==> src/rtl/fetch_exec_ctrl_pkg.sv <==
// Shared types for the Nibbler fetch/execute controller: opcode map, ALU select,
// the decoded strobe bundle and instruction-word field positions.
package nibbler_pkg;

  typedef enum logic [3:0] {
    OP_JC   = 4'h0,
    OP_JNC  = 4'h1,
    OP_CMPI = 4'h2,
    OP_CMPM = 4'h3,
    OP_LIT  = 4'h4,
    OP_IN   = 4'h5,
    OP_LD   = 4'h6,
    OP_ST   = 4'h7,
    OP_JZ   = 4'h8,
    OP_JNZ  = 4'h9,
    OP_ADDI = 4'hA,
    OP_ADDM = 4'hB,
    OP_JMP  = 4'hC,
    OP_OUT  = 4'hD,
    OP_NORI = 4'hE,
    OP_NORM = 4'hF
  } opcode_t;

  typedef enum logic [2:0] {
    ALU_PASS_B = 3'd0,
    ALU_ADD    = 3'd1,
    ALU_SUB    = 3'd2,
    ALU_NOR    = 3'd3
  } alu_op_t;

  typedef struct packed {
    alu_op_t alu_op;
    logic    ld_acc;
    logic    ld_flags;
    logic    ram_we;
    logic    ram_oe;
    logic    out_we;
    logic    in_oe;
  } strobe_t;

  localparam int IR_W      = 16;
  localparam int IR_OP_HI  = 15;
  localparam int IR_OP_LO  = 12;
  localparam int IR_IMM_HI = 11;
  localparam int IR_IMM_LO = 8;

endpackage

==> src/rtl/fetch_exec_ctrl_if.sv <==
// Controller-facing bundle: phase/ROM/flag inputs and the pc, ir and strobe outputs.
// master = the controller, slave = the datapath/phase-generator side.
interface fetch_exec_ctrl_if #(
  parameter int PC_W = 12
);
  import nibbler_pkg::*;

  logic              phase;
  logic [IR_W-1:0]   instr;
  logic              carry;
  logic              zero;
  logic [PC_W-1:0]   pc;
  logic [IR_W-1:0]   ir;
  logic [3:0]        imm;
  alu_op_t           alu_op;
  logic              ld_acc;
  logic              ld_flags;
  logic              ram_we;
  logic              ram_oe;
  logic              out_we;
  logic              in_oe;
  logic              phase_err;

  modport master (
    input  phase, instr, carry, zero,
    output pc, ir, imm, alu_op, ld_acc, ld_flags, ram_we, ram_oe, out_we, in_oe, phase_err
  );

  modport slave (
    output phase, instr, carry, zero,
    input  pc, ir, imm, alu_op, ld_acc, ld_flags, ram_we, ram_oe, out_we, in_oe, phase_err
  );

endinterface

==> src/rtl/fetch_exec_ctrl_instr_decoder.sv <==
// Combinational opcode decode: datapath strobes plus the jump-taken bit.
// Output is ungated; the controller masks it outside an active execute cycle.
module instr_decoder
  import nibbler_pkg::*;
(
  input  opcode_t opcode,
  input  logic    carry,
  input  logic    zero,
  output strobe_t strb,
  output logic    taken
);

  always_comb begin
    strb  = '0;
    taken = 1'b0;
    case (opcode)
      OP_JC:   taken = carry;
      OP_JNC:  taken = ~carry;
      OP_JZ:   taken = zero;
      OP_JNZ:  taken = ~zero;
      OP_JMP:  taken = 1'b1;
      OP_CMPI: begin
        strb.alu_op   = ALU_SUB;
        strb.ld_flags = 1'b1;
      end
      OP_CMPM: begin
        strb.alu_op   = ALU_SUB;
        strb.ld_flags = 1'b1;
        strb.ram_oe   = 1'b1;
      end
      OP_LIT: begin
        strb.alu_op = ALU_PASS_B;
        strb.ld_acc = 1'b1;
      end
      OP_IN: begin
        strb.in_oe  = 1'b1;
        strb.ld_acc = 1'b1;
      end
      OP_LD: begin
        strb.ram_oe = 1'b1;
        strb.ld_acc = 1'b1;
      end
      OP_ST:   strb.ram_we = 1'b1;
      OP_ADDI: begin
        strb.alu_op   = ALU_ADD;
        strb.ld_acc   = 1'b1;
        strb.ld_flags = 1'b1;
      end
      OP_ADDM: begin
        strb.alu_op   = ALU_ADD;
        strb.ld_acc   = 1'b1;
        strb.ld_flags = 1'b1;
        strb.ram_oe   = 1'b1;
      end
      OP_OUT:  strb.out_we = 1'b1;
      OP_NORI: begin
        strb.alu_op   = ALU_NOR;
        strb.ld_acc   = 1'b1;
        strb.ld_flags = 1'b1;
      end
      OP_NORM: begin
        strb.alu_op   = ALU_NOR;
        strb.ld_acc   = 1'b1;
        strb.ld_flags = 1'b1;
        strb.ram_oe   = 1'b1;
      end
      default: begin
        strb  = '0;
        taken = 1'b0;
      end
    endcase
  end

endmodule

==> src/rtl/fetch_exec_ctrl.sv <==
// Two-phase Nibbler controller: latches ir on fetch, strobes and advances pc on execute.
// A phase that fails to alternate sets a sticky error that freezes pc/ir and masks strobes.
module fetch_exec_ctrl
  import nibbler_pkg::*;
#(
  parameter int              PC_W     = 12,
  parameter logic [PC_W-1:0] RESET_PC = 12'h000
) (
  input  logic               clk,
  input  logic               reset,
  fetch_exec_ctrl_if.master  bus
);

  logic [PC_W-1:0] pc_q, pc_d;
  logic [IR_W-1:0] ir_q, ir_d;
  logic            exp_phase_q, exp_phase_d;
  logic            phase_err_q, phase_err_d;

  opcode_t opcode;
  strobe_t dec_strb;
  strobe_t strb;
  logic    dec_taken;
  logic    exec_active;

  assign opcode = opcode_t'(ir_q[IR_OP_HI:IR_OP_LO]);

  instr_decoder u_instr_decoder (
    .opcode (opcode),
    .carry  (bus.carry),
    .zero   (bus.zero),
    .strb   (dec_strb),
    .taken  (dec_taken)
  );

  // Reset is included so strobes drop the instant reset asserts, not at the next edge.
  assign exec_active = reset & bus.phase & ~phase_err_q;

  always_comb begin
    pc_d        = pc_q;
    ir_d        = ir_q;
    exp_phase_d = ~bus.phase;
    phase_err_d = phase_err_q | (bus.phase != exp_phase_q);
    strb        = '0;

    if (!phase_err_q) begin
      if (bus.phase) begin
        pc_d = dec_taken ? ir_q[PC_W-1:0] : pc_q + PC_W'(1);
      end else begin
        ir_d = bus.instr;
      end
    end

    if (exec_active) begin
      strb = dec_strb;
    end
  end

  always_ff @(posedge clk or negedge reset) begin
    if (!reset) begin
      pc_q        <= RESET_PC;
      ir_q        <= '0;
      exp_phase_q <= 1'b0;
      phase_err_q <= 1'b0;
    end else begin
      pc_q        <= pc_d;
      ir_q        <= ir_d;
      exp_phase_q <= exp_phase_d;
      phase_err_q <= phase_err_d;
    end
  end

  assign bus.pc        = pc_q;
  assign bus.ir        = ir_q;
  assign bus.imm       = ir_q[IR_IMM_HI:IR_IMM_LO];
  assign bus.alu_op    = strb.alu_op;
  assign bus.ld_acc    = strb.ld_acc;
  assign bus.ld_flags  = strb.ld_flags;
  assign bus.ram_we    = strb.ram_we;
  assign bus.ram_oe    = strb.ram_oe;
  assign bus.out_we    = strb.out_we;
  assign bus.in_oe     = strb.in_oe;
  assign bus.phase_err = phase_err_q;

endmodule

==> src/flat_wrapper.sv <==
// flat-port wrapper written by rule: the top's interface ports become plain ports
module fetch_exec_ctrl_flat import nibbler_pkg::*;
#(
  parameter int              PC_W     = 12,
  parameter logic [PC_W-1:0] RESET_PC = 12'h000
)
  (clk, reset, bus_phase, bus_instr, bus_carry, bus_zero, bus_pc, bus_ir, bus_imm, bus_alu_op, bus_ld_acc, bus_ld_flags, bus_ram_we, bus_ram_oe, bus_out_we, bus_in_oe, bus_phase_err);
  fetch_exec_ctrl_if #(.PC_W(PC_W)) bus_i ();
  input  logic clk;
  input  logic reset;
  input wire logic [$bits(bus_i.phase)-1:0] bus_phase;
  input wire logic [$bits(bus_i.instr)-1:0] bus_instr;
  input wire logic [$bits(bus_i.carry)-1:0] bus_carry;
  input wire logic [$bits(bus_i.zero)-1:0] bus_zero;
  output wire logic [$bits(bus_i.pc)-1:0] bus_pc;
  output wire logic [$bits(bus_i.ir)-1:0] bus_ir;
  output wire logic [$bits(bus_i.imm)-1:0] bus_imm;
  output wire logic [$bits(bus_i.alu_op)-1:0] bus_alu_op;
  output wire logic [$bits(bus_i.ld_acc)-1:0] bus_ld_acc;
  output wire logic [$bits(bus_i.ld_flags)-1:0] bus_ld_flags;
  output wire logic [$bits(bus_i.ram_we)-1:0] bus_ram_we;
  output wire logic [$bits(bus_i.ram_oe)-1:0] bus_ram_oe;
  output wire logic [$bits(bus_i.out_we)-1:0] bus_out_we;
  output wire logic [$bits(bus_i.in_oe)-1:0] bus_in_oe;
  output wire logic [$bits(bus_i.phase_err)-1:0] bus_phase_err;
  assign bus_i.phase = bus_phase;
  assign bus_i.instr = bus_instr;
  assign bus_i.carry = bus_carry;
  assign bus_i.zero = bus_zero;
  assign bus_pc = bus_i.pc;
  assign bus_ir = bus_i.ir;
  assign bus_imm = bus_i.imm;
  assign bus_alu_op = bus_i.alu_op;
  assign bus_ld_acc = bus_i.ld_acc;
  assign bus_ld_flags = bus_i.ld_flags;
  assign bus_ram_we = bus_i.ram_we;
  assign bus_ram_oe = bus_i.ram_oe;
  assign bus_out_we = bus_i.out_we;
  assign bus_in_oe = bus_i.in_oe;
  assign bus_phase_err = bus_i.phase_err;
  fetch_exec_ctrl #(.PC_W(PC_W), .RESET_PC(RESET_PC)) u_core (.clk(clk), .reset(reset), .bus(bus_i));
endmodule
==> config.mk <==
export PLATFORM = asap7
export DESIGN_NAME = fetch_exec_ctrl_flat
export DESIGN_NICKNAME = d
export VERILOG_FILES = /design/src/rtl/fetch_exec_ctrl_pkg.sv /design/src/rtl/fetch_exec_ctrl_if.sv /design/src/rtl/fetch_exec_ctrl_instr_decoder.sv /design/src/rtl/fetch_exec_ctrl.sv /design/src/flat_wrapper.sv
export SDC_FILE = /design/constraint.sdc
export NUM_CORES = 1
export LEC_CHECK = 0
export BUFFER_PORTS_ARGS = -buffer_cell BUFx2_ASAP7_75t_R
export CAP_MARGIN = 40
export CORE_AREA = 2 2 10.4 10.6
export CORNER = BC
export CTS_CLUSTER_DIAMETER = 30
export DETAILED_ROUTE_END_ITERATION = 12
export DIE_AREA = 0 0 12.4 12.6
export PLACE_DENSITY = 0.76
export SETUP_SLACK_MARGIN = 10.0
export SKIP_LAST_GASP = 1
export SLEW_MARGIN = 15
export SYNTH_ARGS = -nofsm -noshare
export SYNTH_HDL_FRONTEND = slang
export SYNTH_SLANG_ARGS = --single-unit
export TNS_END_PERCENT = 30
==> constraint.sdc <==
# times in ps, capacitances in fF
create_clock -name clk -period 180 [get_ports clk]
set_input_delay 36 -clock clk [delete_from_list [all_inputs] [get_ports clk]]
set_output_delay 36 -clock clk [all_outputs]
set_load 5 [all_outputs]
==> results of run 1 <==
## metal layers
metal	vias to the layer above	track usage [%]
M1	883	-
M5	0	2.07
M2	1181	10.9
M7	-	0
M6	0	0
M3	139	10.5
M4	42	2.40
## placed cells by master, fill, tap and decap left out, types with 2 or more instances in the layout
master	synthesis	final
AND2x4	0	4
AOI211x1	11	11
BUFx3	6	28
AND2x2	10	6
INVx2	0	3
AOI22x1	10	10
OA21x2	2	2
NOR2x1	17	17
AO21x1	18	17
NAND2x1	9	8
INVx1	29	26
BUFx2	13	58
TIEHIx1	1	30
AND4x1	12	12
OR4x1	6	6
DFFASRHQNx1	30	30
AND3x4	0	4
BUFx6f	2	14
OR3x1	8	8
OAI21x1	5	5
OR2x2	2	2
## power by group through the flow
stage / clock, mW / sequential, mW / combinational (mW)
5_1_grt: 0.208 / 0.187 / 0.0291
3_5_place_dp: 0 / 0.193 / 0.0266
2_1_floorplan: 0 / 0.193 / 0.00927
4_1_cts: 0.200 / 0.187 / 0.0269
6_report: 0.198 / 0.187 / 0.0273
3_3_place_gp: 0 / 0.193 / 0.0264
## how the worst max path moves through the flow
stage                 startpoint                end  slack, ps  cells after the start
2_1_floorplan   u_core.bus.pc[1]  u_core.bus.pc[11]         -4                      6
3_3_place_gp   u_core.bus.ir[14]          bus_in_oe          3                      5
3_5_place_dp   u_core.bus.ir[12]   u_core.bus.pc[2]        0.3                      5
4_1_cts        u_core.bus.ir[14]         bus_ram_we        -32                      5
5_1_grt        u_core.bus.ir[14]         bus_ram_we        -36                      5
6_report       u_core.bus.ir[14]         bus_ram_we        -31                      5
## what timing repair did
action | CTS | global route
gates cloned | 0 | 0
resized for setup | 22 | 11
endpoints found under the setup margin | 24 | 33
pin swaps | 4 | 5
hold buffers | 0 | 0
setup buffers | 2 | 3
## worst max-delay path, cell delays in order, from the launching register on
cell and delay [ps]:
DFFASRHQNx1 54, INVx2 13, AND2x4 16, AND3x4 22
AND3x4 19, BUFx6f 13
## stage by stage
| step | util [%] | setup TNS [ps] | area [sq um] | total power, mW | hold WS [ps] |
|---|---|---|---|---|---|
| CTS | 55.2 | -231 | 38.4 | 0.413 | 5.45 |
| detailed placement | 52.5 | 0 | 36.6 | 0.220 | 51.0 |
| global placement | 52.5 | 0 | 36.6 | 0.219 | 50.1 |
| floorplan | - | -18.5 | 29.7 | 0.202 | 19.1 |
| finish | 56.2 | -246 | 39.1 | 0.412 | 7.18 |
| global route | 56.2 | -315 | 39.1 | 0.423 | 4.83 |
## flip-flops by register name, summed over array words and instances (netlist names)
| signal | flops |
|---|---|
| u_core.bus.phase_err | 1 |
| u_core.exp_phase_q | 1 |
| u_core.bus.ir | 16 |
| u_core.bus.pc | 12 |
## cell type report
cell class,count,area (sq um)
fill,374,30.5
timing repair buffer,95,8.35
clock inverter,1,0.0875
multi-input combinational,123,14.0
tap,62,1.81
inverter,30,1.39
sequential,30,11.4
tie,31,1.36
clock buffer,7,0.773
## synthesized netlist by cell type (2+ instances only)
cell type | n | area [sq um]
OAI21x1 | 5 | 0.583
OR4x1 | 6 | 0.612
AND2x2 | 10 | 0.875
BUFx6f | 2 | 0.292
AO21x1 | 18 | 1.57
AND3x1 | 5 | 0.437
BUFx3 | 6 | 0.525
NOR2x1 | 17 | 1.49
NAND2x1 | 9 | 0.787
OR3x1 | 8 | 0.700
AND4x1 | 12 | 1.22
OA21x2 | 2 | 0.204
AOI22x1 | 10 | 1.46
INVx1 | 29 | 1.27
OR2x2 | 2 | 0.175
DFFASRHQNx1 | 30 | 11.4
AOI211x1 | 11 | 1.92
BUFx2 | 13 | 0.948
## cell families after synthesis
group                  Yosys count  share of synthesized area [%]
AO/OA/AOI/OAI                   50                           22.5
buffers and inverters           53                           12.6
XOR/XNOR                         2                           1.14
other                            2                          0.310
flip-flops                      30                           40.3
AND/OR/NAND/NOR                 71                           23.1
==> out/qor.csv, run 1 <==
metric;value;unit
DP Worst Slack;0.341;ps
outcome;finished, violations left;
endpoints failing hold;0;
Final HPWL DP;541;um
Worst Path Max Fanout;4;
Slew headroom;81.9;%
Setup crit end kind;primary output;
Distinct cells, synth;31;
FF-to-FF path depth;6;
via count;2245;
fraction of layout cells with a size suffix above 1;41.3;%
die height;12.6;um
# DRC;0;
average wire per standard cell;1.80;um
FMAX;4750;MHz
Synth async-reset ratio;100;%
diode count;0;
Core Footprint;69.6;sq um
syn_area_per_cell;0.136;sq um
CTS clk-pin slew, worst paths;23;ps
clk sinks;30;
cell row count;31;
CP startpoint kind;register;
Worst-Margin Slew;58.0;ps
Main synth FF type;DFFASRHQNx1;
root buf cell;BUFx2;
sequential power share;45.3;%
wire length on M3;343;um
Setup CP Type;reg2out;
routability congestion estimate;0.552;
Int Power;0.300;mW
vias in the first global route;2187;
CTS tree;built;
Hold WC Path Type;in2async;
fin crit period;211;ps
clock skew;3.14;ps
# H-tree levels;2;
Die W;12.4;um
PwrDens;10500;nW/um^2
Worst VDD drop;2.91;mV
detailed-routed wire length on M4;66;um
failing checks;setup timing;
worst r2r src;u_core.bus.ir[15];
synthesized instance count;208;
Overflow after GRT;0;
Finished Layout Cells;379;
wire length on M2;239;um
FF-to-FF End;u_core.bus.pc[5];
GRT Total Usage;5.29;%
Psw;0.112;mW
IO Port Bufs;61;
Pleak;26.1;nW
drt pass-1 iters;2;
combinational group share of total power;6.6;%
Mapped Area;28.2;sq um
flops & latches, synth;30;
Critical Path RT;144;ps
CTS buffer count;5;
Clock Power Share;48.1;%
Net Sw Frac;27.2;%
first-pass GRT wire length;1080;um
initial drt markers;125;
largest net degree at the start of global routing;28;
antenna viol nets, final;0;
Die ar.;156;sq um
Skew-Pair Late Insertion Delay;37;ps
Initial Util;40.6;%
synth-to-layout area growth;38.5;%
io pins;63;
final setup margin;-30.6;ps
final max-slew violation count;0;
period utilisation layout;117;%
Setup-failing EPs final;18;
Cells after DPL;366;
Yosys Warn Count;1;
drt total wl;683;um
flop2flop setup slack;-6;ps
post-synthesis sequential area ratio;40.3;%
max_cap viols;0;
vias per cell;5.92;
top layer in use;M5;
CP arrival;175;ps
Max clock buf depth;2;
unrepaired setup endpoints after global routing;yes;
nets;337;
(Power assumes the default switching activity.)
==> inputs of run 2 (changes only) <==
- ABC_AREA: unset -> 1
- CELL_PAD_IN_SITES_DETAIL_PLACEMENT: unset -> 0
- CELL_PAD_IN_SITES_GLOBAL_PLACEMENT: unset -> 1
- CORE_AREA: 2 2 10.4 10.6 -> 2 2 11.2 11.4
- DIE_AREA: 0 0 12.4 12.6 -> 0 0 13.2 13.4
- PLACE_DENSITY: 0.76 -> 0.85
==> run 2 against run 1 <==
Net effect: the run still ends with setup timing unresolved; first-iteration DRC count is 86% lower; non-clock buffer count down 4; worst setup slack improved by 2.9 ps; critical endpoint is now bus_alu_op[1]; highest routed layer unchanged.
==> out/qor.csv, run 2 <==
metric;value;unit
cell row count;34;
max_cap viols;0;
Slew headroom;77.8;%
Die ar.;177;sq um
Finished Layout Cells;426;
unrepaired setup endpoints after global routing;yes;
adder-cell share of the synthesized area;0;%
FMAX;4810;MHz
CTS clk-pin slew, worst paths;20;ps
Distinct cells, synth;26;
largest family of logic cells by synthesized area;simple AND/OR/NAND/NOR gates;
crit-path leading delay family;flip-flops;
Int Power;0.529;mW
compound-cell area share of the yosys netlist;19.2;%
Pleak;21.5;nW
average wire per standard cell;1.68;um
period utilisation layout;115;%
Critical Path RT;144;ps
vias per cell;5.42;
Worst Path Max Fanout;4;
synth-to-layout area growth;33.5;%
drt total wl;715;um
final setup margin;-27.7;ps
Initial Util;36.3;%
Max clock buf depth;2;
XOR/XNOR Fraction of Synth Area;2.11;%
busiest grt layer;M3;
Hold WC Path Type;in2reg;
Worst-Margin Slew;71.0;ps
Worst VDD drop;4.61;mV
Setup CP Type;reg2out;
final core utilization;48.5;%
root buf cell;BUFx2;
M3 Usage GRT;9.85;%
Setup-failing EPs final;21;
fin crit period;208;ps
Tot Pwr;0.979;mW
Setup crit end kind;primary output;
CTS tree;built;
failing checks;setup timing;
io pins;63;
Yosys Warn Count;1;
post-synthesis sequential area ratio;37.4;%
# fillers;466;
first-pass GRT wire length;1130;um
combinational group share of total power;54.3;%
leading cell type by number of instances after synthesis;INVx1;
clk sinks;30;
Main synth FF type;DFFASRHQNx1;
slowest cell on the critical path;DFFASRHQNx1;
nets;379;
vias in the first global route;2238;
max FFs per register;16;
antenna viol nets, final;0;
endpoints failing hold;0;
CP peak stage delay;54;ps
Overflow after GRT;0;
Final HPWL DP;570;um
fraction of layout cells with a size suffix above 1;33.8;%
worst hold slack;19.4;ps
drt pass-1 iters;3;
commonest non-fill, non-tap cell in the layout;BUFx2;
outcome;finished, violations left;
Area contributors post-synth;DFFASRHQNx1 (37%), NOR2x1 (10%), AO21x1 (8.6%), INVx1 (6.6%), AND3x1 (6.0%);
worst path cell trace;AND3x1 > OA211x2 > OA21x2 > BUFx6f;
PwrDens;24100;nW/um^2
Cells after DPL;408;
# H-tree levels;2;
DP Worst Slack;1.40;ps
diode count;0;
Synth async-reset ratio;100;%
synthesized instance count;247;
Clock Power Share;13.7;%
Post-synth top cells;INVx1 (46), NOR2x1 (36), AO21x1 (30), DFFASRHQNx1 (30), AND3x1 (21);
Simple-Gate Fraction of Synth Area;28.4;%
initial drt markers;17;
CTS buffer count;5;
syn_area_per_cell;0.123;sq um
CP bufs+invs;1;
Mapped Area;30.4;sq um
via count;2309;
die height;13.4;um
cell taking the most area after synthesis;DFFASRHQNx1;
M2 GRT Util;9.66;%
flops & latches, synth;30;
Net Sw Frac;46.0;%
Yosys top cell area share;37.4;%
final max-slew violation count;0;
CP arrival;172;ps
Core Footprint;83.8;sq um
Skew-Pair Late Insertion Delay;36;ps
GRT Total Usage;4.87;%
Global Route M4 Usage;2.69;%
Psw;0.450;mW
# DRC;0;
largest net degree at the start of global routing;31;
sequential power share;32.0;%
CP startpoint kind;register;
most frequent cells in the layout;BUFx2 (59), INVx1 (45), NOR2x1 (35);
routability congestion estimate;0.537;
clock skew;2.35;ps
IO Port Bufs;61;
Die W;13.2;um
run 2: cell types whose count changed after synthesis, sizes merged, moves of 10 or more:
cell / before / now
AOI211: 11 / 0
AO21: 18 / 30
INV: 30 / 49
AND4: 12 / 2
AOI22: 10 / 0
NOR2: 17 / 37
AND3: 5 / 21
run 2: layout make-up:
| class | instances | area (sq um) | share of cell area (%) |
|---|---|---|---|
| clock buffers | 7 | 0.510 | 1.26 |
| inverters | 49 | 2.35 | 5.78 |
| multi-input cells | 150 | 15.2 | 37.5 |
| flip-flops and latches | 30 | 11.4 | 28.0 |
| well taps | 68 | 1.98 | 4.88 |
| tie cells | 31 | 1.36 | 3.34 |
| repair buffers | 91 | 7.81 | 19.2 |
run 2: per-stage QoR:
stage,TNS (ps),instance area (sq um)
final,-212,40.6
after global routing,-360,40.6
after CTS,-244,39.7
after detailed placement,0,38.6
after global placement,0,38.6
after floorplan,0,31.8
run 2: worst register-to-register path, delay by kind of cell, from the launching register on:
| kind | cells | stage delay, ps |
|---|---|---|
| compound gates | 3 | 43 |
| buf+inv | 3 | 50 |
| flops | 1 | 48 |
| simple gates | 3 | 30 |
run 2: cell families (layout without fill, tap and decap cells):
kind of cell              count (synthesis)  count (layout)
AOI/OAI and AO/OA                        58              58
xor gates and xnor gates                  4               4
buffers and inverters                    65             147
DFF                                      30              30
other                                     2              31
and+or+nand+nor                          88              88
run 2: final timing paths:
path	cells after the start	end	from	slack (ps)
worst min register to register	2	u_core.bus.pc[8]	u_core.bus.ir[8]	47
max in group asynchronous	2	u_core.bus.ir[10]	reset	139
worst max-delay path	4	bus_alu_op[1]	u_core.bus.phase_err	-28
worst max register to register	9	u_core.bus.pc[3]	u_core.bus.ir[14]	-4
min in group asynchronous	2	u_core.bus.ir[11]	reset	21
worst min-delay path	3	u_core.bus.ir[2]	bus_instr[2]	19
run 2: timing repair:
action,4_1_cts,5_1_grt
pin swaps,4,3
endpoints found under the setup margin,28,32
setup buffers,3,8
hold buffers,0,0
resized for setup,13,12
run 2: routing by layer:
layer / vias up / wire [um]
M7: - / 0
M5: 0 / 32
M4: 38 / 71
M3: 122 / 343
M2: 1192 / 268
M6: 0 / 0
M1: 957 / -
run 2: power groups by stage:
stage	registers (mW)	clock network, mW	logic (mW)
finish	0.314	0.134	0.532
global route	0.318	0.143	0.558
CTS	0.314	0.136	0.530
detailed placement	0.321	0	0.521
global placement	0.319	0	0.519
floorplan	0.320	0	0.403
==> inputs of run 3 (changes only) <==
- CORE_AREA: 2 2 11.2 11.4 -> 2 2 10.8 11.9
- DIE_AREA: 0 0 13.2 13.4 -> 0 0 12.8 13.9
- GPL_TIMING_DRIVEN: unset -> 0
- PLACE_DENSITY: 0.85 -> 0.84
- SLEW_MARGIN: 15 -> 30
==> run 3 against run 2 <==
Net effect: the run still ends with setup timing unresolved; worst setup slack lost 1.9 ps; register-to-register slack worse by 13 ps; final area is 0.97% higher; wire length fell by 3.1%; non-clock buffer count decreased by 3; combinational power rose by 0.9%; final cell count rose by 0.47%; worst hold slack got worse by 16 ps; first-iteration DRC count grew to 2.8 times the previous value; critical path depth up 1.
==> out/qor.csv, run 3 (synthesis gave the netlist of run 2 again) <==
metric;value;unit
CP arrival;174;ps
Placed Area;38.3;sq um
diode count;0;
final max-slew violation count;0;
initial drt markers;47;
commonest non-fill, non-tap cell in the layout;BUFx2;
Max clock buf depth;2;
drt total wl;693;um
Final HPWL DP;555;um
CP startpoint kind;register;
FMAX;4770;MHz
synth-to-layout area growth;34.8;%
Worst-Margin Slew;70.7;ps
Core Footprint;85.0;sq um
Overflow after GRT;0;
Critical Path RT;144;ps
unrepaired setup endpoints after global routing;yes;
final core utilization;48.2;%
Pleak;21.2;nW
worst hold slack;2.98;ps
vias per cell;5.47;
routability congestion estimate;0.537;
period utilisation layout;116;%
Hold WC Path Type;in2async;
# H-tree levels;2;
# fillers;479;
die height;13.9;um
Setup CP Type;reg2out;
Setup-failing EPs final;21;
via count;2343;
clock skew;3.19;ps
most frequent cells in the layout;BUFx2 (69), INVx1 (45), NOR2x1 (35);
GRT Total Usage;4.69;%
Skew-Pair Late Insertion Delay;37;ps
fraction of layout cells with a size suffix above 1;34.0;%
largest net degree at the start of global routing;33;
endpoints failing hold;0;
cell row count;36;
Worst Path Max Fanout;4;
CTS clk-pin slew, worst paths;21;ps
root buf cell;BUFx2;
Post-CTS Hold Buffers;0;
post-route cell area;41.0;sq um
Storage cell area;11.4;sq um
Die ar.;178;sq um
CTS buffer count;5;
IO Port Bufs;61;
nets;376;
Die W;12.8;um
final setup margin;-29.6;ps
first-pass GRT wire length;1090;um
# DRC;0;
vias in the first global route;2229;
max FFs per register;16;
max_cap viols;0;
drt pass-1 iters;3;
average wire per standard cell;1.62;um
Initial Util;35.8;%
fin crit period;210;ps
clk sinks;30;
Setup crit end kind;primary output;
PwrDens;25600;nW/um^2
antenna viol nets, final;0;
Worst VDD drop;5.25;mV
Slew headroom;77.9;%
io pins;63;
failing checks;setup timing;
outcome;finished, violations left;
CTS tree;built;
multi-input logic area;15.4;sq um
[run 3: final cells by class]
| class | instances | share of cell area, % |
|---|---|---|
| inverters | 49 | 5.65 |
| plain buffers | 15 | 3.80 |
| repair buffers | 73 | 14.8 |
| multi-input cells | 150 | 37.6 |
| flip-flops and latches | 30 | 27.7 |
| tie cells | 31 | 3.31 |
| well taps | 72 | 5.12 |
| clock buffers | 8 | 2.06 |
[run 3: metrics by stage]
step	power, mW	TNS (ps)	instances	setup slack [ps]
2_1_floorplan	0.723	0	276	8.08
3_3_place_gp	0.830	-277	409	-56.8
3_5_place_dp	0.832	-281	409	-57.4
4_1_cts	1.04	-344	424	-29.9
5_1_grt	1.09	-476	428	-35.0
6_report	1.05	-355	428	-29.6
[run 3: critical path, cell delays in order (launching register included)]
cell,delay (ps)
DFFASRHQNx1,49
AND3x4,27
BUFx6f,13
AND3x1,13
AO21x1,16
BUFx3,16
[run 3: power breakdown]
part	total, mW	switching (mW)	internal [mW]
sequential	0.318	0.0471	0.271
combinational	0.537	0.322	0.216
clock	0.194	0.0878	0.106
[run 3: repair_timing]
item	4_1_cts	5_1_grt
resized for setup	26	6
pin swaps	3	3
setup endpoints to repair	29	45
setup buffers	8	2
gates cloned	0	2
[run 3: path summary, 6_finish.rpt]
path / startpoint / to / slack, ps / depth (start not counted)
worst max-delay path: u_core.bus.phase_err / bus_ld_acc / -30 / 5
worst min-delay path: reset / u_core.bus.pc[11] / 3 / 1
worst max register to register: u_core.bus.ir[14] / u_core.bus.pc[11] / -17 / 9
worst min register to register: u_core.exp_phase_q / u_core.bus.phase_err / 47 / 2
max in group asynchronous: reset / u_core.bus.ir[10] / 156 / 1
min in group clk: bus_instr[12] / u_core.bus.ir[12] / 18 / 3
[run 3: routing by layer]
metal / track usage, % / vias to the layer above / wire length [um]
M1: - / 952 / -
M2: 8.83 / 1220 / 237
M3: 9.58 / 129 / 338
M4: 2.72 / 42 / 78
M5: 1.79 / 0 / 38
M6: 0 / 0 / 0
M7: 0 / - / 0
